The PDK used here is ASAP7 with modified .lib files: the timing, capacitance and power values were changed, while the .lef, .gds and wire RC files are unchanged. All results below are for the modified .lib, and differ from what the original PDK gives.

## src/rtl/dct_pkg.sv

```systemverilog
// ---------------------------------------------------------------------------
// dct_pkg
// Shared constants and types for the DCT row loader slice.
//   PIX_W       : pixel / sample width
//   N_PT        : points per DCT row (slots per row, rows per block)
//   DCT_LAT_DEF : default latency of the downstream dct core
//   row_idx_t   : 3-bit row/column index within an 8x8 block
//   sample_t    : signed sample presented to the dct inputs
//   row_tag_t   : {valid,row,last} tag carried alongside a row
// Optional feature macro: DCT_LEVEL_SHIFT_EN (pixels are unsigned and are
// re-centred around zero before being stored).
// ---------------------------------------------------------------------------
package dct_pkg;

    localparam int PIX_W       = 8;
    localparam int N_PT        = 8;
    localparam int DCT_LAT_DEF = 4;

    typedef logic [2:0]              row_idx_t;
    typedef logic signed [PIX_W-1:0] sample_t;

    typedef struct packed {
        logic     valid;
        row_idx_t row;
        logic     last;
    } row_tag_t;

    // Converts a raw pixel into the sample the dct expects.
`ifdef DCT_LEVEL_SHIFT_EN
    // Flipping the MSB of an unsigned byte equals subtracting 128 in two's
    // complement, so 0..255 maps onto -128..127.
    function automatic sample_t pix_to_sample(input logic [PIX_W-1:0] p);
        return $signed(p ^ {1'b1, {(PIX_W-1){1'b0}}});
    endfunction
`else
    function automatic sample_t pix_to_sample(input logic [PIX_W-1:0] p);
        return $signed(p);
    endfunction
`endif

endpackage

```

## src/rtl/dct_row_loader_if.sv

```systemverilog
// ---------------------------------------------------------------------------
// dct_row_loader_if
// Pixel stream into the row loader.
//   pix_valid : pixel strobe from upstream
//   pix_ready : loader can accept a pixel
//   pix_data  : pixel sample
//   pix_sof   : marks the first pixel of an 8x8 block (qualified by valid)
// Modports: master = upstream pixel source, slave = row loader.
// ---------------------------------------------------------------------------
interface dct_row_loader_if;
    import dct_pkg::*;

    logic             pix_valid;
    logic             pix_ready;
    logic [PIX_W-1:0] pix_data;
    logic             pix_sof;

    modport master (
        output pix_valid,
        output pix_data,
        output pix_sof,
        input  pix_ready
    );

    modport slave (
        input  pix_valid,
        input  pix_data,
        input  pix_sof,
        output pix_ready
    );

endinterface

```

## src/rtl/dct_valid_delay.sv

```systemverilog
// ---------------------------------------------------------------------------
// dct_valid_delay
// Fixed-depth shift register carrying the {valid,row,last} tag of each row
// so that it lines up with the dct outputs.
//   clk     : rising-edge clock
//   rst_n   : synchronous active-low clear of every stage
//   tag_in  : tag entering the line
//   tag_out : tag leaving the line, DEPTH cycles later
// ---------------------------------------------------------------------------
module dct_valid_delay
    import dct_pkg::*;
#(
    parameter int DEPTH = DCT_LAT_DEF
) (
    input  logic     clk,
    input  logic     rst_n,
    input  row_tag_t tag_in,
    output row_tag_t tag_out
);

    row_tag_t stage_q [DEPTH];
    row_tag_t stage_d [DEPTH];

    always_comb begin
        stage_d    = stage_q;
        stage_d[0] = tag_in;
        for (int i = 1; i < DEPTH; i++) begin
            stage_d[i] = stage_q[i-1];
        end
    end

    always_ff @(posedge clk) begin
        if (!rst_n) begin
            for (int i = 0; i < DEPTH; i++) begin
                stage_q[i] <= '0;
            end
        end else begin
            stage_q <= stage_d;
        end
    end

    assign tag_out = stage_q[DEPTH-1];

endmodule

```

## src/rtl/dct_row_loader.sv

```systemverilog
// ---------------------------------------------------------------------------
// dct_row_loader
// Collects eight accepted pixels into a row, presents the row to the dct
// inputs x0..x7 with a one-cycle x_valid strobe, tracks the row index within
// the 8x8 block and re-aligns the block on pix_sof.  The row tag is delayed
// by DCT_LAT cycles so y_valid/y_row/y_last line up with the dct outputs.
//   clk, rst_n       : clock, synchronous active-low reset
//   pix              : pixel stream (slave side of dct_row_loader_if)
//   x0..x7           : row samples to the dct, x0 = first pixel of the row
//   x_valid          : one-cycle pulse, x0..x7 hold a new row
//   x_row, x_last    : row index of x0..x7, last-row flag
//   y_valid/row/last : x_valid/x_row/x_last delayed by DCT_LAT cycles
//   sof_err          : one-cycle pulse when pix_sof arrives mid-block
// Parameter DCT_LAT: legal range 1..16.
// Optional feature macro: DCT_LEVEL_SHIFT_EN (see dct_pkg::pix_to_sample).
// ---------------------------------------------------------------------------
module dct_row_loader
    import dct_pkg::*;
#(
    parameter int DCT_LAT = DCT_LAT_DEF
) (
    input  logic               clk,
    input  logic               rst_n,
    dct_row_loader_if.slave    pix,
    output sample_t            x0,
    output sample_t            x1,
    output sample_t            x2,
    output sample_t            x3,
    output sample_t            x4,
    output sample_t            x5,
    output sample_t            x6,
    output sample_t            x7,
    output logic               x_valid,
    output row_idx_t           x_row,
    output logic               x_last,
    output logic               y_valid,
    output row_idx_t           y_row,
    output logic               y_last,
    output logic               sof_err
);

    localparam row_idx_t LAST_IDX = row_idx_t'(N_PT - 1);

    sample_t  slot_q [N_PT];
    sample_t  slot_d [N_PT];
    sample_t  xs_q   [N_PT];
    sample_t  xs_d   [N_PT];
    row_idx_t col_q, col_d;
    row_idx_t row_q, row_d;
    row_idx_t x_row_q, x_row_d;
    logic     x_valid_q, x_valid_d;
    logic     x_last_q, x_last_d;
    logic     sof_err_q, sof_err_d;
    logic     pix_ready_q, pix_ready_d;

    logic     accept;
    sample_t  pix_sample;
    row_tag_t tag_in;
    row_tag_t tag_out;

    assign accept     = pix.pix_valid && pix_ready_q;
    assign pix_sample = pix_to_sample(pix.pix_data);

    // The loader never back-pressures once out of reset.  A misaligned
    // sof restarts the block with the sof pixel in slot 0.  The eighth
    // pixel goes straight into x7 since its slot is not yet written.
    always_comb begin
        slot_d      = slot_q;
        xs_d        = xs_q;
        col_d       = col_q;
        row_d       = row_q;
        x_row_d     = x_row_q;
        x_valid_d   = 1'b0;
        x_last_d    = 1'b0;
        sof_err_d   = 1'b0;
        pix_ready_d = 1'b1;

        if (accept) begin
            if (pix.pix_sof && (col_q != '0 || row_q != '0)) begin
                slot_d[0] = pix_sample;
                col_d     = row_idx_t'(1);
                row_d     = '0;
                sof_err_d = 1'b1;
            end else begin
                slot_d[col_q] = pix_sample;
                if (col_q == LAST_IDX) begin
                    for (int i = 0; i < N_PT - 1; i++) begin
                        xs_d[i] = slot_q[i];
                    end
                    xs_d[N_PT-1] = pix_sample;
                    x_valid_d    = 1'b1;
                    x_row_d      = row_q;
                    x_last_d     = (row_q == LAST_IDX);
                    row_d        = row_q + row_idx_t'(1);
                    col_d        = '0;
                end else begin
                    col_d = col_q + row_idx_t'(1);
                end
            end
        end
    end

    always_ff @(posedge clk) begin
        if (!rst_n) begin
            for (int i = 0; i < N_PT; i++) begin
                slot_q[i] <= '0;
                xs_q[i]   <= '0;
            end
            col_q       <= '0;
            row_q       <= '0;
            x_row_q     <= '0;
            x_valid_q   <= 1'b0;
            x_last_q    <= 1'b0;
            sof_err_q   <= 1'b0;
            pix_ready_q <= 1'b0;
        end else begin
            slot_q      <= slot_d;
            xs_q        <= xs_d;
            col_q       <= col_d;
            row_q       <= row_d;
            x_row_q     <= x_row_d;
            x_valid_q   <= x_valid_d;
            x_last_q    <= x_last_d;
            sof_err_q   <= sof_err_d;
            pix_ready_q <= pix_ready_d;
        end
    end

    assign tag_in = '{valid: x_valid_q, row: x_row_q, last: x_last_q};

    dct_valid_delay #(
        .DEPTH (DCT_LAT)
    ) u_delay (
        .clk     (clk),
        .rst_n   (rst_n),
        .tag_in  (tag_in),
        .tag_out (tag_out)
    );

    assign pix.pix_ready = pix_ready_q;
    assign x0      = xs_q[0];
    assign x1      = xs_q[1];
    assign x2      = xs_q[2];
    assign x3      = xs_q[3];
    assign x4      = xs_q[4];
    assign x5      = xs_q[5];
    assign x6      = xs_q[6];
    assign x7      = xs_q[7];
    assign x_valid = x_valid_q;
    assign x_row   = x_row_q;
    assign x_last  = x_last_q;
    assign sof_err = sof_err_q;
    assign y_valid = tag_out.valid;
    assign y_row   = tag_out.row;
    assign y_last  = tag_out.last;

endmodule

```

## src/flat_wrapper.sv

```systemverilog
// flat-port wrapper written by rule: the top's interface ports become plain ports
module dct_row_loader_flat import dct_pkg::*;
#(
    parameter int DCT_LAT = DCT_LAT_DEF
)
  (clk, rst_n, x0, x1, x2, x3, x4, x5, x6, x7, x_valid, x_row, x_last, y_valid, y_row, y_last, sof_err, pix_pix_valid, pix_pix_data, pix_pix_sof, pix_pix_ready);
  dct_row_loader_if pix_i ();
  input  logic clk;
  input  logic rst_n;
  output sample_t x0;
  output sample_t x1;
  output sample_t x2;
  output sample_t x3;
  output sample_t x4;
  output sample_t x5;
  output sample_t x6;
  output sample_t x7;
  output logic x_valid;
  output row_idx_t x_row;
  output logic x_last;
  output logic y_valid;
  output row_idx_t y_row;
  output logic y_last;
  output logic sof_err;
  input wire logic [$bits(pix_i.pix_valid)-1:0] pix_pix_valid;
  input wire logic [$bits(pix_i.pix_data)-1:0] pix_pix_data;
  input wire logic [$bits(pix_i.pix_sof)-1:0] pix_pix_sof;
  output wire logic [$bits(pix_i.pix_ready)-1:0] pix_pix_ready;
  assign pix_i.pix_valid = pix_pix_valid;
  assign pix_i.pix_data = pix_pix_data;
  assign pix_i.pix_sof = pix_pix_sof;
  assign pix_pix_ready = pix_i.pix_ready;
  dct_row_loader #(.DCT_LAT(DCT_LAT)) u_core (.clk(clk), .rst_n(rst_n), .pix(pix_i), .x0(x0), .x1(x1), .x2(x2), .x3(x3), .x4(x4), .x5(x5), .x6(x6), .x7(x7), .x_valid(x_valid), .x_row(x_row), .x_last(x_last), .y_valid(y_valid), .y_row(y_row), .y_last(y_last), .sof_err(sof_err));
endmodule
```

## config.mk

```make
export PLATFORM = asap7
export DESIGN_NAME = dct_row_loader_flat
export DESIGN_NICKNAME = d
export VERILOG_FILES = /design/src/rtl/dct_pkg.sv /design/src/rtl/dct_row_loader_if.sv /design/src/rtl/dct_valid_delay.sv /design/src/rtl/dct_row_loader.sv /design/src/flat_wrapper.sv
export SDC_FILE = /design/constraint.sdc
export NUM_CORES = 1
export LEC_CHECK = 0
export BUFFER_PORTS_ARGS = -buffer_cell BUFx2_ASAP7_75t_R
export CAP_MARGIN = 0
export CORE_ASPECT_RATIO = 1.2
export CORE_MARGIN = 1
export CORE_UTILIZATION = 40
export CORNER = TC
export DETAILED_ROUTE_END_ITERATION = 6
export PLACE_DENSITY = 0.72
export SYNTH_ARGS = -nofsm -noshare
export SYNTH_HDL_FRONTEND = slang
export SYNTH_HIERARCHICAL = 1
export SYNTH_MINIMUM_KEEP_SIZE = 0
export SYNTH_SLANG_ARGS = --single-unit
export TC_NLDM_LIB_FILES = /design/modified/asap7sc7p5t_AO_RVT_TT_nldm_211120.lib /design/modified/asap7sc7p5t_INVBUF_RVT_TT_nldm_220122.lib /design/modified/asap7sc7p5t_OA_RVT_TT_nldm_211120.lib /design/modified/asap7sc7p5t_SIMPLE_RVT_TT_nldm_211120.lib /design/modified/asap7sc7p5t_SEQ_RVT_TT_nldm_220123.lib
```

## constraint.sdc

```tcl
# times in ps, capacitances in fF
create_clock -name clk -period 355 [get_ports clk]
set_input_delay 35.5 -clock clk [delete_from_list [all_inputs] [get_ports clk]]
set_output_delay 35.5 -clock clk [all_outputs]
set_load 5 [all_outputs]
```

## asap7_excerpts/config.mk

```make
# From asap7/config.mk (excerpt)
# A value set with ?= is a default, which the design's own settings replace.
export DONT_USE_CELLS          = *x1p*_ASAP7* *xp*_ASAP7*
export DONT_USE_CELLS          += SDF* ICG*
export PLACE_DENSITY ?= 0.60
export MIN_ROUTING_LAYER       ?= M2
export MIN_CLK_ROUTING_LAYER   ?= M4
export MAX_ROUTING_LAYER       ?= M7
```

## asap7_excerpts/tech.lef

```lef
# From asap7/lef/asap7_tech_1x_201209.lef (excerpt)
LAYER M1
  TYPE ROUTING ;
  DIRECTION VERTICAL ;
  PITCH 0.036 ;
  WIDTH 0.018 ;
END M1
LAYER M2
  TYPE ROUTING ;
  DIRECTION HORIZONTAL ;
  WIDTH 0.018 ;
  PITCH 0.045 0.036 ;
END M2
LAYER M3
  TYPE ROUTING ;
  DIRECTION VERTICAL ;
  PITCH 0.036 ;
  WIDTH 0.018 ;
END M3
LAYER M4
  TYPE ROUTING ;
  DIRECTION HORIZONTAL ;
  PITCH 0.048 ;
  WIDTH 0.024 ;
END M4
LAYER M5
  TYPE ROUTING ;
  DIRECTION VERTICAL ;
  PITCH 0.048 ;
  WIDTH 0.024 ;
END M5
LAYER M6
  TYPE ROUTING ;
  DIRECTION HORIZONTAL ;
  PITCH 0.064 ;
  WIDTH 0.032 ;
END M6
LAYER M7
  TYPE ROUTING ;
  DIRECTION VERTICAL ;
  PITCH 0.064 ;
  WIDTH 0.032 ;
  TYPE ROUTING ;
  DIRECTION VERTICAL ;
END M7
# From asap7/lef/asap7sc7p5t_28_R_1x_220121a.lef (excerpt)
SITE asap7sc7p5t
  CLASS CORE ;
  SIZE 0.054 BY 0.270 ;
END asap7sc7p5t
```

## asap7_excerpts/setRC.tcl

```tcl
# From asap7/setRC.tcl (excerpt)
# kohm/um and fF/um, for estimates until the routed wires are extracted.
set_layer_rc -layer M2 -resistance 4.62311E-02 -capacitance 1.84542E-01
set_layer_rc -layer M3 -resistance 3.63251E-02 -capacitance 1.53955E-01
set_layer_rc -layer M4 -resistance 2.03083E-02 -capacitance 1.89434E-01
set_layer_rc -layer M5 -resistance 1.93005E-02 -capacitance 1.71593E-01
set_layer_rc -layer M6 -resistance 1.18619E-02 -capacitance 1.76146E-01
set_layer_rc -layer M7 -resistance 1.25311E-02 -capacitance 1.47030E-01
set_wire_rc -signal -resistance 3.23151E-02 -capacitance 1.73323E-01
set_wire_rc -clock -resistance 5.13971E-02 -capacitance 1.44549E-01
```

## asap7_excerpts/modified/cells.lib

```liberty
/* Modified .lib (not the original ASAP7 values) */
/* Excerpt of the modified library that the flow read. It holds, for a selection of cell families,
   the type with the most instances after synthesis of run 1. Some cells of the worst setup path
   after layout of run 1 are included. Some of that path's arcs have their delay table, with only
   the index points near the path's slews and loads. Of an arc's conditions, only those that set its
   delay on the path are kept. The other tables are samples, cut to their first index points. Units
   and nominal conditions, the same in each file, are given once. Everything else is left out. */
/* /design/modified/asap7sc7p5t_AO_RVT_TT_nldm_211120.lib (modified) */
library (asap7sc7p5t_AO_RVT_TT_nldm_211120) {
  delay_model : table_lookup;
  capacitive_load_unit (1,ff);
  leakage_power_unit : "1pW";
  time_unit : "1ps";
  voltage_unit : "1V";
  nom_voltage : 0.7;
  lu_table_template (delay_template_7x7_x1) {
    variable_1 : input_net_transition;
    variable_2 : total_output_net_capacitance;
  }
  cell (AO21x1_ASAP7_75t_R) {
    area : 0.08748;
    leakage_power () {
      value : 184.426;
    }
    pin (Y) {
      direction : output;
      function : "(A1 * A2) + (B)";
      timing () {
        related_pin : "A1";
        timing_sense : positive_unate;
        timing_type : combinational;
        cell_rise (delay_template_7x7_x1) {
          index_1 ("5, 10, 20");
          index_2 ("0.72, 1.44");
          values ( \
            "19.1845, 22.9499", \
            "20.4592, 24.2228", \
            "22.8008, 26.5684" \
          );
        }
      }
    }
    pin (A1) {
      direction : input;
      capacitance : 0.522663;
      rise_capacitance : 0.522663;
      fall_capacitance : 0.51463;
    }
    pin (A2) {
      direction : input;
      capacitance : 0.535819;
      rise_capacitance : 0.535819;
      fall_capacitance : 0.535433;
    }
    pin (B) {
      direction : input;
      capacitance : 0.536493;
      rise_capacitance : 0.530639;
      fall_capacitance : 0.536493;
    }
  }
}
/* /design/modified/asap7sc7p5t_INVBUF_RVT_TT_nldm_220122.lib (modified) */
library (asap7sc7p5t_INVBUF_RVT_TT_nldm_211120) {
  lu_table_template (delay_template_7x7_x1) {
    variable_1 : input_net_transition;
    variable_2 : total_output_net_capacitance;
  }
  cell (BUFx12f_ASAP7_75t_R) {
    area : 0.26244;
    pin (Y) {
      direction : output;
      function : "A";
      timing () {
        related_pin : "A";
        timing_sense : positive_unate;
        timing_type : combinational;
        cell_fall (delay_template_7x7_x1) {
          index_1 ("20, 40, 80");
          index_2 ("5.76, 11.52, 23.04");
          values ( \
            "31.5688, 35.0118, 40.749", \
            "40.2796, 43.8364, 49.7321", \
            "52.2068, 56.0539, 62.2148" \
          );
        }
      }
    }
    pin (A) {
      direction : input;
      capacitance : 2.48345;
      rise_capacitance : 2.48345;
      fall_capacitance : 2.48189;
    }
  }
  cell (BUFx2_ASAP7_75t_R) {
    area : 0.0729;
    leakage_power () {
      value : 361.529;
    }
    pin (Y) {
      direction : output;
      function : "A";
    }
    pin (A) {
      direction : input;
      capacitance : 0.566336;
      rise_capacitance : 0.566336;
      fall_capacitance : 0.566284;
    }
  }
  cell (BUFx6f_ASAP7_75t_R) {
    area : 0.1458;
    pin (Y) {
      direction : output;
      function : "A";
      timing () {
        related_pin : "A";
        timing_sense : positive_unate;
        timing_type : combinational;
        cell_fall (delay_template_7x7_x1) {
          index_1 ("40, 80, 160");
          index_2 ("11.52, 23.04, 46.08");
          values ( \
            "48.9115, 58.7818, 77.4533", \
            "61.5751, 71.701, 90.4965", \
            "78.9815, 89.566, 108.471" \
          );
        }
      }
    }
    pin (A) {
      direction : input;
      capacitance : 1.27504;
      rise_capacitance : 1.27379;
      fall_capacitance : 1.27504;
    }
  }
  cell (INVx1_ASAP7_75t_R) {
    area : 0.04374;
    leakage_power () {
      value : 109.991;
    }
    pin (Y) {
      direction : output;
      function : "!A";
      timing () {
        related_pin : "A";
        timing_sense : negative_unate;
        timing_type : combinational;
        cell_rise (delay_template_7x7_x1) {
          index_1 ("5, 10");
          index_2 ("0.72, 1.44");
          values ( \
            "8.63394, 12.3016", \
            "10.8742, 14.5199" \
          );
        }
      }
    }
    pin (A) {
      direction : input;
      capacitance : 0.632327;
      rise_capacitance : 0.632327;
      fall_capacitance : 0.63204;
    }
  }
}
/* /design/modified/asap7sc7p5t_OA_RVT_TT_nldm_211120.lib (modified) */
library (asap7sc7p5t_OA_RVT_TT_nldm_211120) {
  lu_table_template (delay_template_7x7_x1) {
    variable_1 : input_net_transition;
    variable_2 : total_output_net_capacitance;
  }
  power_lut_template (power_template_7x7_x1) {
    variable_1 : input_transition_time;
    variable_2 : total_output_net_capacitance;
  }
  cell (OA211x2_ASAP7_75t_R) {
    area : 0.11664;
    leakage_power () {
      value : 361.257;
    }
    pin (Y) {
      direction : output;
      function : "(A1 * B * C) + (A2 * B * C)";
      timing () {
        related_pin : "B";
        timing_sense : positive_unate;
        timing_type : combinational;
        when : "(A1 * !A2 * C)";
        cell_rise (delay_template_7x7_x1) {
          index_1 ("5, 10, 20");
          index_2 ("1.44, 2.88");
          values ( \
            "33.0646, 38.1646", \
            "34.6363, 39.731", \
            "37.5782, 42.6704" \
          );
        }
      }
      internal_power () {
        related_pin : "C";
        when : "(!A1 * A2 * B)";
        rise_power (power_template_7x7_x1) {
          index_1 ("5, 10");
          index_2 ("1.44, 2.88, 5.76");
          values ( \
            "0.184276, 0.190328, 0.198062", \
            "0.182345, 0.188535, 0.1968" \
          );
        }
      }
    }
    pin (A1) {
      direction : input;
      capacitance : 0.614996;
      rise_capacitance : 0.608735;
      fall_capacitance : 0.614996;
    }
    pin (A2) {
      direction : input;
      capacitance : 0.651304;
      rise_capacitance : 0.65098;
      fall_capacitance : 0.651304;
    }
    pin (B) {
      direction : input;
      capacitance : 0.496203;
      rise_capacitance : 0.496203;
      fall_capacitance : 0.488312;
    }
    pin (C) {
      direction : input;
      capacitance : 0.509612;
      rise_capacitance : 0.509612;
      fall_capacitance : 0.498779;
    }
  }
}
/* /design/modified/asap7sc7p5t_SIMPLE_RVT_TT_nldm_211120.lib (modified) */
library (asap7sc7p5t_SIMPLE_RVT_TT_nldm_211120) {
  lu_table_template (delay_template_7x7_x1) {
    variable_1 : input_net_transition;
    variable_2 : total_output_net_capacitance;
  }
  power_lut_template (power_template_7x7_x1) {
    variable_1 : input_transition_time;
    variable_2 : total_output_net_capacitance;
  }
  cell (AND2x2_ASAP7_75t_R) {
    area : 0.08748;
    leakage_power () {
      value : 284.593;
    }
    pin (Y) {
      direction : output;
      function : "(A * B)";
      timing () {
        related_pin : "A";
        timing_sense : positive_unate;
        timing_type : combinational;
        cell_rise (delay_template_7x7_x1) {
          index_1 ("5, 10, 20");
          index_2 ("1.44, 2.88, 5.76");
          values ( \
            "25.7043, 30.4441, 38.6792", \
            "27.3066, 32.0321, 40.2989", \
            "30.3603, 35.0777, 43.3234" \
          );
        }
      }
    }
    pin (A) {
      direction : input;
      capacitance : 0.468826;
      rise_capacitance : 0.468826;
      fall_capacitance : 0.456;
    }
    pin (B) {
      direction : input;
      capacitance : 0.510532;
      rise_capacitance : 0.510244;
      fall_capacitance : 0.510532;
    }
  }
  cell (NAND2x1_ASAP7_75t_R) {
    area : 0.08748;
    leakage_power () {
      value : 242.686;
    }
    pin (Y) {
      direction : output;
      function : "(!A) + (!B)";
      timing () {
        related_pin : "B";
        timing_sense : negative_unate;
        timing_type : combinational;
        cell_rise (delay_template_7x7_x1) {
          index_1 ("20, 40");
          index_2 ("0.72, 1.44");
          values ( \
            "13.1753, 16.6121", \
            "17.5981, 22.2872" \
          );
        }
      }
      internal_power () {
        related_pin : "B";
        rise_power (power_template_7x7_x1) {
          index_1 ("5, 10");
          index_2 ("0.72, 1.44, 2.88");
          values ( \
            "0.12991, 0.135077, 0.139263", \
            "0.124799, 0.128848, 0.133531" \
          );
        }
      }
    }
    pin (A) {
      direction : input;
      capacitance : 1.14861;
      rise_capacitance : 1.14861;
      fall_capacitance : 1.10661;
    }
    pin (B) {
      direction : input;
      capacitance : 1.14878;
      rise_capacitance : 1.14706;
      fall_capacitance : 1.14878;
    }
  }
  cell (NOR2x1_ASAP7_75t_R) {
    area : 0.08748;
    leakage_power () {
      value : 106.682;
    }
    pin (Y) {
      direction : output;
      function : "(!A * !B)";
      timing () {
        related_pin : "A";
        timing_sense : negative_unate;
        timing_type : combinational;
        cell_rise (delay_template_7x7_x1) {
          index_1 ("5, 10, 20");
          index_2 ("0.72, 1.44");
          values ( \
            "10.8255, 14.098", \
            "12.5793, 15.8777", \
            "15.3639, 19.0341" \
          );
        }
      }
    }
    pin (A) {
      direction : input;
      capacitance : 0.871183;
      rise_capacitance : 0.838456;
      fall_capacitance : 0.871183;
    }
    pin (B) {
      direction : input;
      capacitance : 0.884947;
      rise_capacitance : 0.884947;
      fall_capacitance : 0.882798;
    }
  }
  cell (OR2x2_ASAP7_75t_R) {
    area : 0.08748;
    pin (Y) {
      direction : output;
      function : "(A) + (B)";
      timing () {
        related_pin : "A";
        timing_sense : positive_unate;
        timing_type : combinational;
        cell_fall (delay_template_7x7_x1) {
          index_1 ("20, 40");
          index_2 ("1.44, 2.88, 5.76");
          values ( \
            "45.5399, 51.2606, 60.7569", \
            "53.3012, 59.0702, 68.6709" \
          );
        }
      }
    }
    pin (A) {
      direction : input;
      capacitance : 0.496583;
      rise_capacitance : 0.485549;
      fall_capacitance : 0.496583;
    }
    pin (B) {
      direction : input;
      capacitance : 0.510349;
      rise_capacitance : 0.510349;
      fall_capacitance : 0.509168;
    }
  }
  cell (OR3x1_ASAP7_75t_R) {
    area : 0.08748;
    leakage_power () {
      value : 237.088;
    }
    pin (Y) {
      direction : output;
      function : "(A) + (B) + (C)";
    }
    pin (A) {
      direction : input;
      capacitance : 0.579679;
      rise_capacitance : 0.579679;
      fall_capacitance : 0.577624;
    }
    pin (B) {
      direction : input;
      capacitance : 0.542001;
      rise_capacitance : 0.530908;
      fall_capacitance : 0.542001;
    }
    pin (C) {
      direction : input;
      capacitance : 0.542281;
      rise_capacitance : 0.530154;
      fall_capacitance : 0.542281;
    }
  }
  cell (OR4x1_ASAP7_75t_R) {
    area : 0.10206;
    pin (Y) {
      direction : output;
      function : "(A) + (B) + (C) + (D)";
      timing () {
        related_pin : "C";
        timing_sense : positive_unate;
        timing_type : combinational;
        cell_fall (delay_template_7x7_x1) {
          index_1 ("5, 10, 20");
          index_2 ("2.88, 5.76");
          values ( \
            "77.9107, 96.3375", \
            "79.6583, 98.0863", \
            "83.0299, 101.475" \
          );
        }
      }
    }
    pin (A) {
      direction : input;
      capacitance : 0.584252;
      rise_capacitance : 0.584252;
      fall_capacitance : 0.580648;
    }
    pin (B) {
      direction : input;
      capacitance : 0.540818;
      rise_capacitance : 0.530253;
      fall_capacitance : 0.540818;
    }
    pin (C) {
      direction : input;
      capacitance : 0.536821;
      rise_capacitance : 0.526288;
      fall_capacitance : 0.536821;
    }
    pin (D) {
      direction : input;
      capacitance : 0.555887;
      rise_capacitance : 0.543696;
      fall_capacitance : 0.555887;
    }
  }
}
/* /design/modified/asap7sc7p5t_SEQ_RVT_TT_nldm_220123.lib (modified) */
library (asap7sc7p5t_SEQ_RVT_TT_nldm_220123) {
  lu_table_template (delay_template_7x7) {
    variable_1 : input_net_transition;
    variable_2 : total_output_net_capacitance;
  }
  power_lut_template (passive_power_template_7x1) {
    variable_1 : input_transition_time;
  }
  cell (DFFHQNx1_ASAP7_75t_R) {
    area : 0.2916;
    leakage_power () {
      value : 496.232;
    }
    pin (QN) {
      direction : output;
      function : "IQN";
      timing () {
        related_pin : "CLK";
        timing_sense : non_unate;
        timing_type : rising_edge;
        cell_fall (delay_template_7x7) {
          index_1 ("20, 40, 80");
          index_2 ("0.72, 1.44, 2.88, 5.76");
          values ( \
            "57.9677, 63.9853, 73.5474, 87.8417", \
            "64.4509, 70.4592, 80.0194, 94.3161", \
            "73.315, 79.3562, 88.9217, 103.227" \
          );
        }
      }
    }
    pin (CLK) {
      direction : input;
      capacitance : 0.474736;
      rise_capacitance : 0.474467;
      fall_capacitance : 0.474736;
      internal_power () {
        when : "(!D * !QN)";
        fall_power (passive_power_template_7x1) {
          index_1 ("5, 10");
          values ( \
            "0.384471, 0.382171" \
          );
        }
      }
    }
    pin (D) {
      direction : input;
      capacitance : 0.558822;
      rise_capacitance : 0.558822;
      fall_capacitance : 0.555706;
    }
    ff (IQN,IQNN) {
      clocked_on : "CLK";
      next_state : "!D";
    }
  }
}
```

Results with the modified .lib:
=== Use of the excerpt's cells after synthesis of run 1 ===
{| class="wikitable"
|+ Cells by type
! library cell !! number !! area of all instances (um^2)
|-
| INVx1 || 157 || 6.867
|-
| DFFHQNx1 || 153 || 44.615
|-
| OA211x2 || 125 || 14.580
|-
| NAND2x1 || 102 || 8.923
|-
| BUFx2 || 31 || 2.260
|-
| AND2x2 || 21 || 1.837
|-
| OR3x1 || 20 || 1.750
|-
| AO21x1 || 10 || 0.875
|-
| OR2x2 || 7 || 0.612
|-
| OR4x1 || 5 || 0.510
|-
| NOR2x1 || 4 || 0.350
|-
| BUFx6f || 2 || 0.292
|-
| types not in the excerpt (11) || 34 || 3.587
|-
| total || 671 || 87.057
|}

=== Cell delays on the worst setup path of the routed design of run 1 ===
Loads are pin plus wire capacitance. Wire resistance can move a delay away from a plain table lookup.

* Kind: flip-flop to flip-flop
* Launch clock arrival: 131.1 ps

{| class="wikitable"
|+ Arc by arc
! library cell !! timing arc !! transitions !! input wire delay (ps) !! input transition (ps) !! fanout !! output load (fF) !! arc delay (ps)
|-
| DFFHQNx1 || CLK -> QN || rise -> fall || 0.0 || 23.7 || 3 || 2.00 || 68.9
|-
| OR2x2 || A -> Y || fall -> fall || 0.1 || 34.0 || 2 || 1.23 || 50.1
|-
| OR4x1 || C -> Y || fall -> fall || 0.1 || 18.0 || 3 || 3.75 || 87.9
|-
| BUFx6f || A -> Y || fall -> fall || 0.1 || 60.0 || 7 || 13.50 || 55.4
|-
| BUFx12f || A -> Y || fall -> fall || 3.7 || 35.6 || 8 || 18.80 || 44.2
|-
| NAND2x1 || B -> Y || fall -> rise || 3.8 || 29.9 || 1 || 0.58 || 14.6
|-
| OA211x2 || B -> Y || rise -> rise || 0.0 || 17.9 || 1 || 0.59 || 33.9
|}

* Arrival time: 494.0 ps
* Data required time: 471.0 ps
* Path slack: -23.0 ps

Results with the modified .lib:
==> metrics.txt, run 1 <==
top-area cell type share of the netlist area 51.25%; Max Cap Viol 0; Period minus WS final 378.0 ps; number of distinct library cells after synthesis 23; relative contribution of combinational cells to total power around 5%; top cell type by total area after synthesis DFFHQNx1; origin of the critical flop-to-flop path u_core/col_q[0]$_SDFFE_PN0P_; Hold Slack 5.735 ps; WHS Endpoint u_core/slot_q[44]$_SDFFE_PN0P_; Net Sw Frac between 20% and 30%; RSZ-0062 raised after global routing yes; vias in the first global route between 5000 and 6000; post-route M2 wirelength 635 um; overall track demand over capacity in global routing 7.274%; share of flip-flops with an asynchronous set or reset after synthesis 0%; portion of the clock cycle consumed by the worst path in the final layout 106.5%; highest fanout seen on the critical path 8; TritonCTS clock tree done; average instance area after synthesis 0.1297 um^2; P&R area growth vs syn 22.06%; Std-Cell Rows slightly below 60; total non-filler cell area in the finished layout roughly 110 um^2; Top-Level Pins about 90; syn_nets approximately 680; Post-Route WL between 1.5 and 2 mm; Post-DP Area 96.83 um^2; total CTS buffers 17; number of antenna-violating nets in the routed design 0; worst hold path depth 3; number of antenna repair diodes 0; Critical Path Slowest Stage Cell OR4x1; slack of the critical path -23.04 ps; most instantiated cells after synthesis 157 x INVx1, 153 x DFFHQNx1, 125 x OA211x2; total count of max-transition violations in the final report 0; clock network fraction of design power about half; flop2flop setup slack -23 ps; clock tree skew after final layout 9.751 ps; total overflow reported by the global router 0; maximum vdd ir drop roughly 2.4 mV; x dimension of the die around 15 um; Port Buffer Count 87; Floorplan Core Area approximately 210 um^2; first drt pass iteration count 4; final setup fails 85; mapped cell area 87.06 um^2; average detailed-routed wire length per instance about 1.8 um; CTS sink count between 150 and 200; Detail Route M4 WL slightly above 100 um; CP startpoint kind register; Synth Instances around 670; Die Area approximately 280 um^2; maximum level of the CTS H-tree 4; pin count of the biggest net entering global routing 51; violated checks setup timing; DRC violation total after the first TritonRoute iteration 211; first-pass GRT wire length ~2.6 mm; destination of the worst register-to-register timing path u_core/x4[4]$_SDFFE_PN0P_; design internal power roughly 540 uW; count of state elements after synthesis about 150; launch instance of the worst min-delay path pix_pix_data[4]; Initial Util roughly two fifths; Via Count between 5000 and 6000; Static Leakage 0.2678 uW; register clock-pin slew on the reported worst setup and hold paths between 20 and 25 ps; number of nets in the layout roughly 810; worst hold-check path type in -> reg; total negative setup slack -1265 ps; Skew-Pair Late Insertion Delay 134 ps; portion of total power attributed to sequential cells between 40% and 50%; maximum root-to-sink buffer count 2; vias per inst 6.228; clk root buf BUFx4; post-synthesis sequential area ratio about half; FMAX ~2.6 GHz; Worst Reg2Reg Path Length in Cells 6; share of final-layout standard cells stronger than drive strength 1 44.49%; run status finished, violations left; GP Congestion between 0.5 and 0.6; M3 wire length approximately 850 um; hpwl dp 1.062 mm; most repeated cell in the gate-level netlist after synthesis INVx1; tightest slew margin relative to the limit 56.59%; synth top area cells DFFHQNx1 51%, OA211x2 17%, NAND2x1 10%; Top FF cell, synth DFFHQNx1; P per Cell Area between 7000 and 8000 nW/um^2; critical path class reg -> reg; cell breakdown of the critical path OR2x2 > OR4x1 > BUFx6f > BUFx12f > NAND2x1 > OA211x2; Remaining DRCs 0; height of the die approximately 18 um; number of hold violations in the final report 0; DP Worst Slack -18.11 ps; Crit path required time ~470 ps; Worst setup EP type register; Warnings, synthesis 34; sw power between 200 and 250 uW; signal arrival time at the worst endpoint 494 ps; Worst Max-Slew Pin Slew 138.9 ps; maximum single-stage delay on the critical path a little under 90 ps
per-stage QoR:
stage / total power, uW / utilization (%) / std cells
after floorplan: 381.5 / - / 671
after global placement: 391.0 / 45.39 / 860
after detailed placement: 391.0 / 45.39 / 860
after CTS: 773.9 / 49.33 / 918
after global routing: 792.1 / 49.81 / 925
final: 771.0 / 49.81 / 925
cells by family after synthesis:
logic type,synth area share [%]
compound gates,18.87
simple gates,17.42
buf+inv,12.46
flops,51.25
layer usage:
metal / GRT usage, % / part of all wire [%] / vias up
M4: 2.276 / 6.1 / 70
M5: 2.559 / 3.7 / 0
M2: 15.52 / 39 / 3050
M3: 15.09 / 52 / 257
M7: 0 / 0 / -
M1: - / - / 2384
M6: 0 / 0 / 0
sequential cells by signal, indices dropped and copies added (netlist names), 5 cells and up:
signal / count
u_core/slot_q: 56
u_core/u_delay/stage_d: 15
u_core/x0: 8
u_core/x1: 8
u_core/x2: 8
u_core/x3: 8
u_core/x4: 8
u_core/x5: 8
u_core/x6: 8
u_core/x7: 8
u_core/u_delay/tag_out: 5
critical path: cells and delay by family (launching register included):
family / cells / cell delay (ps)
and+or+nand+nor: 3 / 153
AOI/OAI and AO/OA: 1 / 34
buffers and inverters: 2 / 100
DFF: 1 / 69
final cells by class:
cell class / instances / area [um^2]
Clock buffer: 22 / 4.272
Timing Repair Buffer: 154 / 13.59
Tap cell: 118 / 3.441
Clock inverter: 9 / 0.7727
Inverter: 157 / 6.896
Sequential cell: 153 / 44.61
Fill cell: 1109 / 107.1
Multi-Input combinational cell: 312 / 32.67
placed cells by master (no fill, tap or decap), types with 3 or more instances in the layout:
master	instances
AND3x1	4
INVx1	156
BUFx2	108
BUFx3	20
OR3x1	19
BUFx10	17
NAND2x2	14
BUFx12f	3
AOI21x1	3
OR2x2	7
DFFHQNx1	153
NAND2x1	88
BUFx8	4
OR4x1	5
OA211x2	125
BUFx4f	3
AO21x1	10
OR5x1	4
INVx3	6
BUFx4	3
AND2x2	21
BUFx6f	18
power by group through the flow:
stage	logic [uW]	registers, uW	clock network (uW)
finish	37.7	344	389
global route	39.7	344	408
CTS	36.4	344	394
detailed placement	32.2	359	0
global placement	32.2	359	0
floorplan	22.8	359	0
worst max path at each step:
stage / startpoint / to / slack, ps / cells past startpoint
final: u_core/col_q[0]$_SDFFE_PN0P_ / u_core/x4[4]$_SDFFE_PN0P_ / -23 / 6
after global routing: u_core/col_q[0]$_SDFFE_PN0P_ / u_core/x0[1]$_SDFFE_PN0P_ / -31 / 6
after CTS: u_core/col_q[0]$_SDFFE_PN0P_ / u_core/x4[0]$_SDFFE_PN0P_ / -18 / 6
after detailed placement: u_core/col_q[0]$_SDFFE_PN0P_ / u_core/x0[1]$_SDFFE_PN0P_ / -18 / 6
after global placement: u_core/col_q[0]$_SDFFE_PN0P_ / u_core/x1[3]$_SDFFE_PN0P_ / -12 / 6
after floorplan: u_core/col_q[2]$_SDFFE_PN0P_ / u_core/x0[5]$_SDFFE_PN0P_ / -32 / 7
repair_timing:
item | 4_1_cts | 5_1_grt
endpoints found under the hold margin | 62 | 7
hold buffers | 20 | 3
gates cloned | 4 | 2
pin swaps | 11 | 9
gates resized for setup | 27 | 8
setup buffers | 3 | 2
setup endpoints to repair | 80 | 95
Note: power is estimated with default switching activity, not from simulation.
==> run 2, diff against run 1 <==
--- a/config.mk
+++ b/config.mk
@@ -15,7 +15,5 @@
 export PLACE_DENSITY = 0.72
 export SYNTH_ARGS = -nofsm -noshare
 export SYNTH_HDL_FRONTEND = slang
-export SYNTH_HIERARCHICAL = 1
-export SYNTH_MINIMUM_KEEP_SIZE = 0
 export SYNTH_SLANG_ARGS = --single-unit
 export TC_NLDM_LIB_FILES = /design/modified/asap7sc7p5t_AO_RVT_TT_nldm_211120.lib /design/modified/asap7sc7p5t_INVBUF_RVT_TT_nldm_220122.lib /design/modified/asap7sc7p5t_OA_RVT_TT_nldm_211120.lib /design/modified/asap7sc7p5t_SIMPLE_RVT_TT_nldm_211120.lib /design/modified/asap7sc7p5t_SEQ_RVT_TT_nldm_220123.lib
Results with the modified .lib:
==> run 2 against run 1 <==
Effect of this change: the flow still finishes with violations (setup timing); global-route usage fell by 0.16 points; final cell count increased by 0.76%; sequential power about the same; power up 0.14%; synthesized area increased by 1.4%; die area is 1.3% higher; first-iteration DRC count is 36% lower; setup slack improved by 0.30 ps; flip-flop and latch count stayed put; synthesized cell count increased by 1.0%; register-to-register slack about the same; critical endpoint is now u_core.x3[7]$_SDFFE_PN0P_; highest routed layer unchanged.
==> metrics.txt, run 2 <==
run status finished, violations left; violated checks setup timing; most instantiated cells after synthesis 153 x DFFHQNx1, 142 x INVx1, 101 x OA211x2; first-pass GRT wire length 2.646 mm (+1.2%); P per Cell Area 7259 nW/um^2 (about the same); top-area cell type share of the netlist area 50.52% (-0.73 points); number of antenna repair diodes 0 (unchanged); maximum vdd ir drop 2.361 mV (-3.2%); grt peak-use layer M2; Std-Cell Rows 59 (unchanged); hpwl dp 1.066 mm (+0.40%); count of non-filler cells in the finished layout 932 (+0.76%); Max Cap Viol 0 (unchanged); final setup fails 82 (-3.5%); tightest slew margin relative to the limit 65.12% (+8.5 points); portion of total power attributed to sequential cells 44.4% (-0.2 points); post-route M2 wirelength 688 um (+8.3%); average detailed-routed wire length per instance 1.809 um (+1.5%); M2 Usage GRT 16.43% (+0.92 points); portion of the clock cycle consumed by the worst path in the final layout 106.4% (about the same); Floorplan Core Area 215.1 um^2 (+0.81%); pin count of the biggest net entering global routing 36 (-29%); register clock-pin slew on the reported worst setup and hold paths 23 ps (about the same); Warnings, synthesis 1 (-97%); Worst Max-Slew Pin Slew 111.6 ps (-27.30 ps); number of buffer and inverter stages on the critical path 2 (unchanged); Net Sw Frac 29.74% (+0.099 points); Biggest register u_core.slot_q; slack of the critical path -22.74 ps (+0.3022 ps); design internal power 542.3 uW (about the same); syn_nets 690 (+1.0%); filler instances 1129 (+1.8%); share of final-layout standard cells stronger than drive strength 1 41.28% (-3.2 points); total count of max-transition violations in the final report 0 (unchanged); signal arrival time at the worst endpoint 492 ps (-2 ps); maximum single-stage delay on the critical path 87 ps (about the same); Die Area 284.4 um^2 (+1.3%); M3 global-route usage 13.83% (-1.3 points); height of the die 18.28 um (+0.64%); maximum level of the CTS H-tree 4 (unchanged); vias in the first global route 5535 (+3.1%); total CTS buffers 17 (unchanged); clk root buf BUFx4; share of the synthesized area in compound gates (AO/OA/AOI/OAI) 19.73% (+0.85 points); CP startpoint kind register; sw power 229.6 uW (+0.48%); most repeated cell in the gate-level netlist after synthesis DFFHQNx1; P&R area growth vs syn 20.44%; Top-Level Pins 88 (unchanged); clock tree skew after final layout 8.670 ps (-1.081 ps); Critical Path Slowest Stage Cell OR4x1; CTS sink count 153 (unchanged); count of state elements after synthesis 153 (unchanged); grt M4 use 2.398% (+0.12 points); Worst setup EP type register; x dimension of the die 15.56 um (+0.62%); GP Congestion 0.5491 (+0.83%); number of antenna-violating nets in the routed design 0 (unchanged); worst hold-check path type in -> reg; total non-filler cell area in the finished layout 106.4 um^2 (about the same); Static Leakage 0.2581 uW (-3.6%); Top FF cell, synth DFFHQNx1; total overflow reported by the global router 0 (unchanged); post-synthesis sequential area ratio 50.52% (-0.73 points); Synth Instances 678 (+1.0%); Post-Route WL 1.686 mm (+2.3%); number of nets in the layout 813 (+0.74%); adder and majority cell fraction of the synthesized area 0% (unchanged); total negative setup slack -1255 ps (+10.25 ps); average instance area after synthesis 0.1303 um^2 (+0.39%); Initial Util 41.06% (+0.26 points); share of flip-flops with an asynchronous set or reset after synthesis 0% (unchanged); top cell type by total area after synthesis DFFHQNx1; post-synthesis simple-gate area fraction 18.31% (+0.89 points); overall track demand over capacity in global routing 7.113% (-0.16 points); most common cell after layout, fill and taps aside DFFHQNx1; relative contribution of combinational cells to total power 5.2% (+0.3 points); highest fanout seen on the critical path 14 (+6); Port Buffer Count 87 (unchanged); cell repeated most along the worst path BUFx6f; number of placed instances with taps included 867 (+0.81%); vias per inst 6.349 (+1.9%); Via Count 5917 (+2.7%); maximum root-to-sink buffer count 2 (unchanged); worst hold path depth 4 (+1); mapped cell area 88.31 um^2 (+1.4%); TritonCTS clock tree done; Detail Route M4 WL 125 um (+24%); cell breakdown of the critical path OR2x2 > OR4x1 > BUFx6f > BUFx6f > NAND2x1 > OA211x2; FMAX 2.647 GHz (about the same); critical path class reg -> reg; clock network fraction of design power 50.4% (about the same); flip-flop count of the largest register after layout 56 (unchanged); path length in cells of the critical path 6 (unchanged); Remaining DRCs 0 (unchanged); Skew-Pair Late Insertion Delay 132 ps (-2 ps); Worst Reg2Reg Path Length in Cells 6 (unchanged); DP Worst Slack -15.07 ps (+3.044 ps); number of distinct library cells after synthesis 20 (-13%); crit-path leading delay family simple AND/OR/NAND/NOR gates; highest-count cells in the layout ignoring fill and taps 153 x DFFHQNx1, 140 x INVx1, 114 x BUFx2, 101 x OA211x2, 94 x NAND2x1; number of hold violations in the final report 0 (unchanged); Period minus WS final 377.7 ps (-0.3022 ps); M3 wire length 823 um (-3.2%); combinational family with the most area after synthesis compound AO/OA/AOI/OAI gates; RSZ-0062 raised after global routing yes; Post-DP Area 98.30 um^2 (+1.5%); Crit path required time 469 ps (-2 ps); DRC violation total after the first TritonRoute iteration 135 (-36%); synth top area cells DFFHQNx1 51%, OA211x2 13%, NAND2x1 9.3%; first drt pass iteration count 4 (unchanged); xor/xnor cell area share of the yosys netlist 0% (unchanged)
run 2: cells by family after synthesis:
group           after synthesis
simple gates                180
compound gates              152
buf+inv                     193
flops                       153
run 2: power by group through the flow:
| stage | clock (uW) | sequential [uW] | combinational (uW) |
|---|---|---|---|
| 2_1_floorplan | 0 | 357 | 24.9 |
| 3_3_place_gp | 0 | 358 | 35.8 |
| 3_5_place_dp | 0 | 358 | 35.8 |
| 4_1_cts | 394 | 343 | 40.0 |
| 5_1_grt | 410 | 343 | 42.6 |
| 6_report | 389 | 343 | 40.4 |
run 2: final timing paths:
check	startpoint	to	slack, ps
setup / recovery	u_core.col_q[2]$_SDFFE_PN0P_	u_core.x3[7]$_SDFFE_PN0P_	-23
hold reg to reg	u_core.u_delay.stage_d[6]$_SDFF_PN0_	u_core.u_delay.stage_d[1]$_SDFF_PN0_	50
hold / removal	pix_pix_valid	u_core.sof_err$_SDFF_PN0_	10
setup reg to reg	u_core.col_q[2]$_SDFFE_PN0P_	u_core.x3[7]$_SDFFE_PN0P_	-23
run 2: final cells by class:
class | count | area [um^2] | share of cell area (%)
timing repair buffer | 155 | 13.43 | 12.63
inverter | 142 | 6.240 | 5.867
clock buffer | 23 | 4.301 | 4.044
tap | 118 | 3.441 | 3.235
clock inverter | 9 | 0.7436 | 0.6991
sequential | 153 | 44.61 | 41.95
multi-input combinational | 332 | 33.59 | 31.58
run 2: layer usage:
layer / vias to the layer above / share of wire [%]
M5: 0 / 2.9
M6: 0 / 0
M1: 2419 / -
M7: - / 0
M2: 3139 / 41
M4: 71 / 7.4
M3: 288 / 49
run 2: tightest hold or removal path, cell delays in order:
cell	delay (ps)
BUFx2	26
BUFx3	34
AND2x2	34
AND4x1	27
run 2: what timing repair did:
| item | 4_1_cts | 5_1_grt |
|---|---|---|
| pin swaps | 2 | 5 |
| hold buffers | 25 | 1 |
| setup buffers | 2 | 1 |
| resized for setup | 6 | 8 |
| setup endpoints to repair | 69 | 94 |
| hold endpoints to repair | 62 | 3 |
| gates cloned | 2 | 3 |
run 2: metrics by stage:
stage	total power [uW]	hold WS, ps	util [%]
finish	772.1	10.01	49.46
global route	795.3	5.978	49.46
CTS	776.4	0.6730	49.23
detailed placement	393.4	52.83	45.71
global placement	393.4	52.11	45.71
floorplan	382.3	23.30	-
==> run 3, diff against run 2 <==
--- a/config.mk
+++ b/config.mk
@@ -5,6 +5,7 @@
 export SDC_FILE = /design/constraint.sdc
 export NUM_CORES = 1
 export LEC_CHECK = 0
+export ABC_AREA = 1
 export BUFFER_PORTS_ARGS = -buffer_cell BUFx2_ASAP7_75t_R
 export CAP_MARGIN = 0
 export CORE_ASPECT_RATIO = 1.2
@@ -12,7 +13,7 @@
 export CORE_UTILIZATION = 40
 export CORNER = TC
 export DETAILED_ROUTE_END_ITERATION = 6
-export PLACE_DENSITY = 0.72
+export PLACE_DENSITY = 0.69
 export SYNTH_ARGS = -nofsm -noshare
 export SYNTH_HDL_FRONTEND = slang
 export SYNTH_SLANG_ARGS = --single-unit
==> constraint.sdc (replaced) <==
# times in ps, capacitances in fF
create_clock -name clk -period 380 [get_ports clk]
set_input_delay 38 -clock clk [delete_from_list [all_inputs] [get_ports clk]]
set_output_delay 38 -clock clk [all_outputs]
set_load 5 [all_outputs]
Results with the modified .lib:
==> run 3 against run 2 <==
Effect of this change: the flow now finishes without violations; synthesized cell count rose by 21%; critical endpoint is now u_core.x0[5]$_SDFFE_PN0P_; critical path depth rose by 1; clock skew up 0.63 ps; global-route usage fell by 0.35 points; flip-flop and latch count unchanged; sequential power is 6.7% lower; design area grew 16%; via count grew 9.7%; die area rose by 21%; routed wire length is 9.3% higher.
==> metrics.txt, run 3 <==
run status complete, no violations; Crit path required time 492 ps (+22 ps); top cell type by total area after synthesis DFFHQNx1; number of hold violations in the final report 0 (unchanged); total CTS buffers 17 (unchanged); hpwl dp 1.271 mm (+19%); most repeated cell in the gate-level netlist after synthesis DFFHQNx1; Port Buffer Count 87 (unchanged); most instantiated cells after synthesis 153 x DFFHQNx1, 151 x INVx1, 123 x AOI21x1; P&R area growth vs syn 12.55%; Skew-Pair Late Insertion Delay 135 ps (+3 ps); total count of max-transition violations in the final report 0 (unchanged); tightest slew margin relative to the limit 43.44% (-22 points); xor/xnor cell area share of the yosys netlist 0.1462% (+0.15 points); total non-filler cell area in the finished layout 123.4 um^2 (+16%); Die Area 344.7 um^2 (+21%); number of nets in the layout 923 (+14%); number of placed instances with taps included 1003 (+16%); CP startpoint kind register; mapped cell area 109.7 um^2 (+24%); number of antenna-violating nets in the routed design 0 (unchanged); origin of the critical flop-to-flop path u_core.col_q[1]$_SDFFE_PN0P_; Worst Max-Slew Pin Slew 181.0 ps (+69.36 ps); pin count of the biggest net entering global routing 55 (+53%); flip-flop count of the largest register after layout 56 (unchanged); multi-input gate area in the final layout 51.39 um^2 (+53%); highest-count cells in the layout ignoring fill and taps 153 x DFFHQNx1, 150 x INVx1, 123 x AOI21x1, 122 x NAND2x1, 110 x BUFx2; destination of the worst register-to-register timing path u_core.x0[5]$_SDFFE_PN0P_; number of distinct library cells after synthesis 25 (+25%); Biggest register u_core.slot_q; overall power after layout 741.0 uW (-4.0%); share of the synthesized area in compound gates (AO/OA/AOI/OAI) 15.86% (-3.9 points); Top-Level Pins 88 (unchanged); Static Leakage 0.2519 uW (-2.4%); DRC violation total after the first TritonRoute iteration 129 (-4.4%); worst hold-check path type in -> reg; combinational family with the most area after synthesis simple AND/OR/NAND/NOR gates; vias per inst 6.145 (-3.2%); share of final-layout standard cells stronger than drive strength 1 20.13% (-21 points); vias in the first global route 6184 (+12%); Post-Route WL 1.842 mm (+9.3%); first drt pass iteration count 3 (-1); number of antenna repair diodes 0 (unchanged); overall track demand over capacity in global routing 6.765% (-0.35 points); Post-DP Area 116.9 um^2 (+19%); Floorplan Core Area 268.5 um^2 (+25%); critical path class reg -> reg; share of flip-flops with an asynchronous set or reset after synthesis 0% (unchanged); CTS sink count 153 (unchanged); Worst setup EP type register; worst hold path depth 4 (unchanged); maximum vdd ir drop 2.537 mV (+7.5%); syn_nets 830 (+20%); post-synthesis simple-gate area fraction 30.86% (+13 points); sequential cell area 44.61 um^2 (unchanged); Worst Reg2Reg Path Length in Cells 7 (+1); Initial Util 40.85% (-0.21 points); FMAX 2.696 GHz (+1.8%); average detailed-routed wire length per instance 1.744 um (-3.6%); synth top area cells DFFHQNx1 41%, NAND3x1 16%, AOI21x1 13%; TritonCTS clock tree done; count of state elements after synthesis 153 (unchanged); Remaining DRCs 0 (unchanged); Warnings, synthesis 1 (unchanged); register clock-pin slew on the reported worst setup and hold paths 26 ps (+3 ps); Std-Cell Rows 66 (+12%); Top FF cell, synth DFFHQNx1; flop2flop setup slack 9 ps (+32 ps); final setup fails 0 (-100%); x dimension of the die 17.12 um (+10%); total overflow reported by the global router 0 (unchanged); signal arrival time at the worst endpoint 483 ps (-9 ps); filler instances 1336 (+18%); P per Cell Area 6003 nW/um^2 (-17%); launch instance of the worst min-delay path pix_pix_data[6]; post-synthesis sequential area ratio 40.68% (-9.8 points); clk root buf BUFx4; adder and majority cell fraction of the synthesized area 0% (unchanged); clock tree skew after final layout 9.303 ps (+0.6328 ps); first-pass GRT wire length 3.038 mm (+15%); Period minus WS final 371.0 ps (-6.764 ps); portion of the clock cycle consumed by the worst path in the final layout 97.63% (-8.8 points); height of the die 20.14 um (+10%); total negative setup slack 0 ps (+1255 ps); Max Cap Viol 0 (unchanged); maximum root-to-sink buffer count 2 (unchanged); count of non-filler cells in the finished layout 1056 (+13%); maximum level of the CTS H-tree 4 (unchanged); WHS Endpoint u_core.slot_q[14]$_SDFFE_PN0P_; highest fanout seen on the critical path 14 (unchanged); GP Congestion 0.5346 (-2.6%); top-area cell type share of the netlist area 40.68% (-9.8 points); average instance area after synthesis 0.1341 um^2 (+2.9%); Via Count 6489 (+9.7%); Synth Instances 818 (+21%); most common cell after layout, fill and taps aside DFFHQNx1; Final Core Density 45.98% (-3.5 points); RSZ-0062 raised after global routing yes
run 3: how the worst max path moves through the flow:
stage | slack, ps | start | end
2_1_floorplan | 35 | u_core.row_q[2]$_SDFFE_PN0P_ | u_core.x0[7]$_SDFFE_PN0P_
3_3_place_gp | 27 | u_core.col_q[1]$_SDFFE_PN0P_ | u_core.x1[5]$_SDFFE_PN0P_
3_5_place_dp | 21 | u_core.col_q[1]$_SDFFE_PN0P_ | u_core.x1[2]$_SDFFE_PN0P_
4_1_cts | 10 | u_core.col_q[1]$_SDFFE_PN0P_ | u_core.x7[7]$_SDFFE_PN0P_
5_1_grt | -4 | u_core.col_q[1]$_SDFFE_PN0P_ | u_core.x7[6]$_SDFFE_PN0P_
6_report | 9 | u_core.col_q[1]$_SDFFE_PN0P_ | u_core.x0[5]$_SDFFE_PN0P_
run 3: area by class of cell:
class                           count  area share (%)
Clock buffer                       20           2.988
Clock inverter                     12           1.099
Inverter                          152           5.445
Multi-Input combinational cell    446           41.64
Sequential cell                   153           36.14
Tap cell                          132           3.118
Timing Repair Buffer              141           9.568
run 3: repair_timing:
item                       in CTS  in global routing
hold buffers                   19                  2
hold endpoints to repair       81                  7
resized for setup               0                  0
setup endpoints to repair       0                 16
setup buffers                   0                  0
run 3: per-stage QoR:
step                hold WS (ps)  setup slack [ps]
detailed placement         56.61             21.02
global route               1.591            -3.890
floorplan                  25.80             35.10
global placement           56.52             26.60
finish                     4.003             9.022
CTS                       0.2703             9.660
run 3: where the power goes:
part / internal, uW / switching [uW]
sequential: 319 / 1.02
combinational: 11.3 / 48.1
clock: 159 / 202
run 3: routing by layer:
layer,share of wire (%),track usage (%),routed length (um),up-vias
M7,0,0,0,-
M6,0,0,0,0
M5,3.6,2.353,67,0
M4,5.5,1.863,102,71
M3,49,13.77,904,205
M2,42,14.95,768,3510
M1,-,-,-,2703
run 3: cell families after synthesis:
| group | count (synthesis) |
|---|---|
| buf+inv | 219 |
| xor+xnor | 1 |
| compound gates | 153 |
| simple gates | 292 |
| flops | 153 |
run 3: critical path, stage by stage, from the launching register on:
cell and delay [ps]:
DFFHQNx1 77, BUFx3 57, NOR2x2 23, AND2x2 42
BUFx6f 49, BUFx6f 57, NAND3x1 17, AOI21x1 17
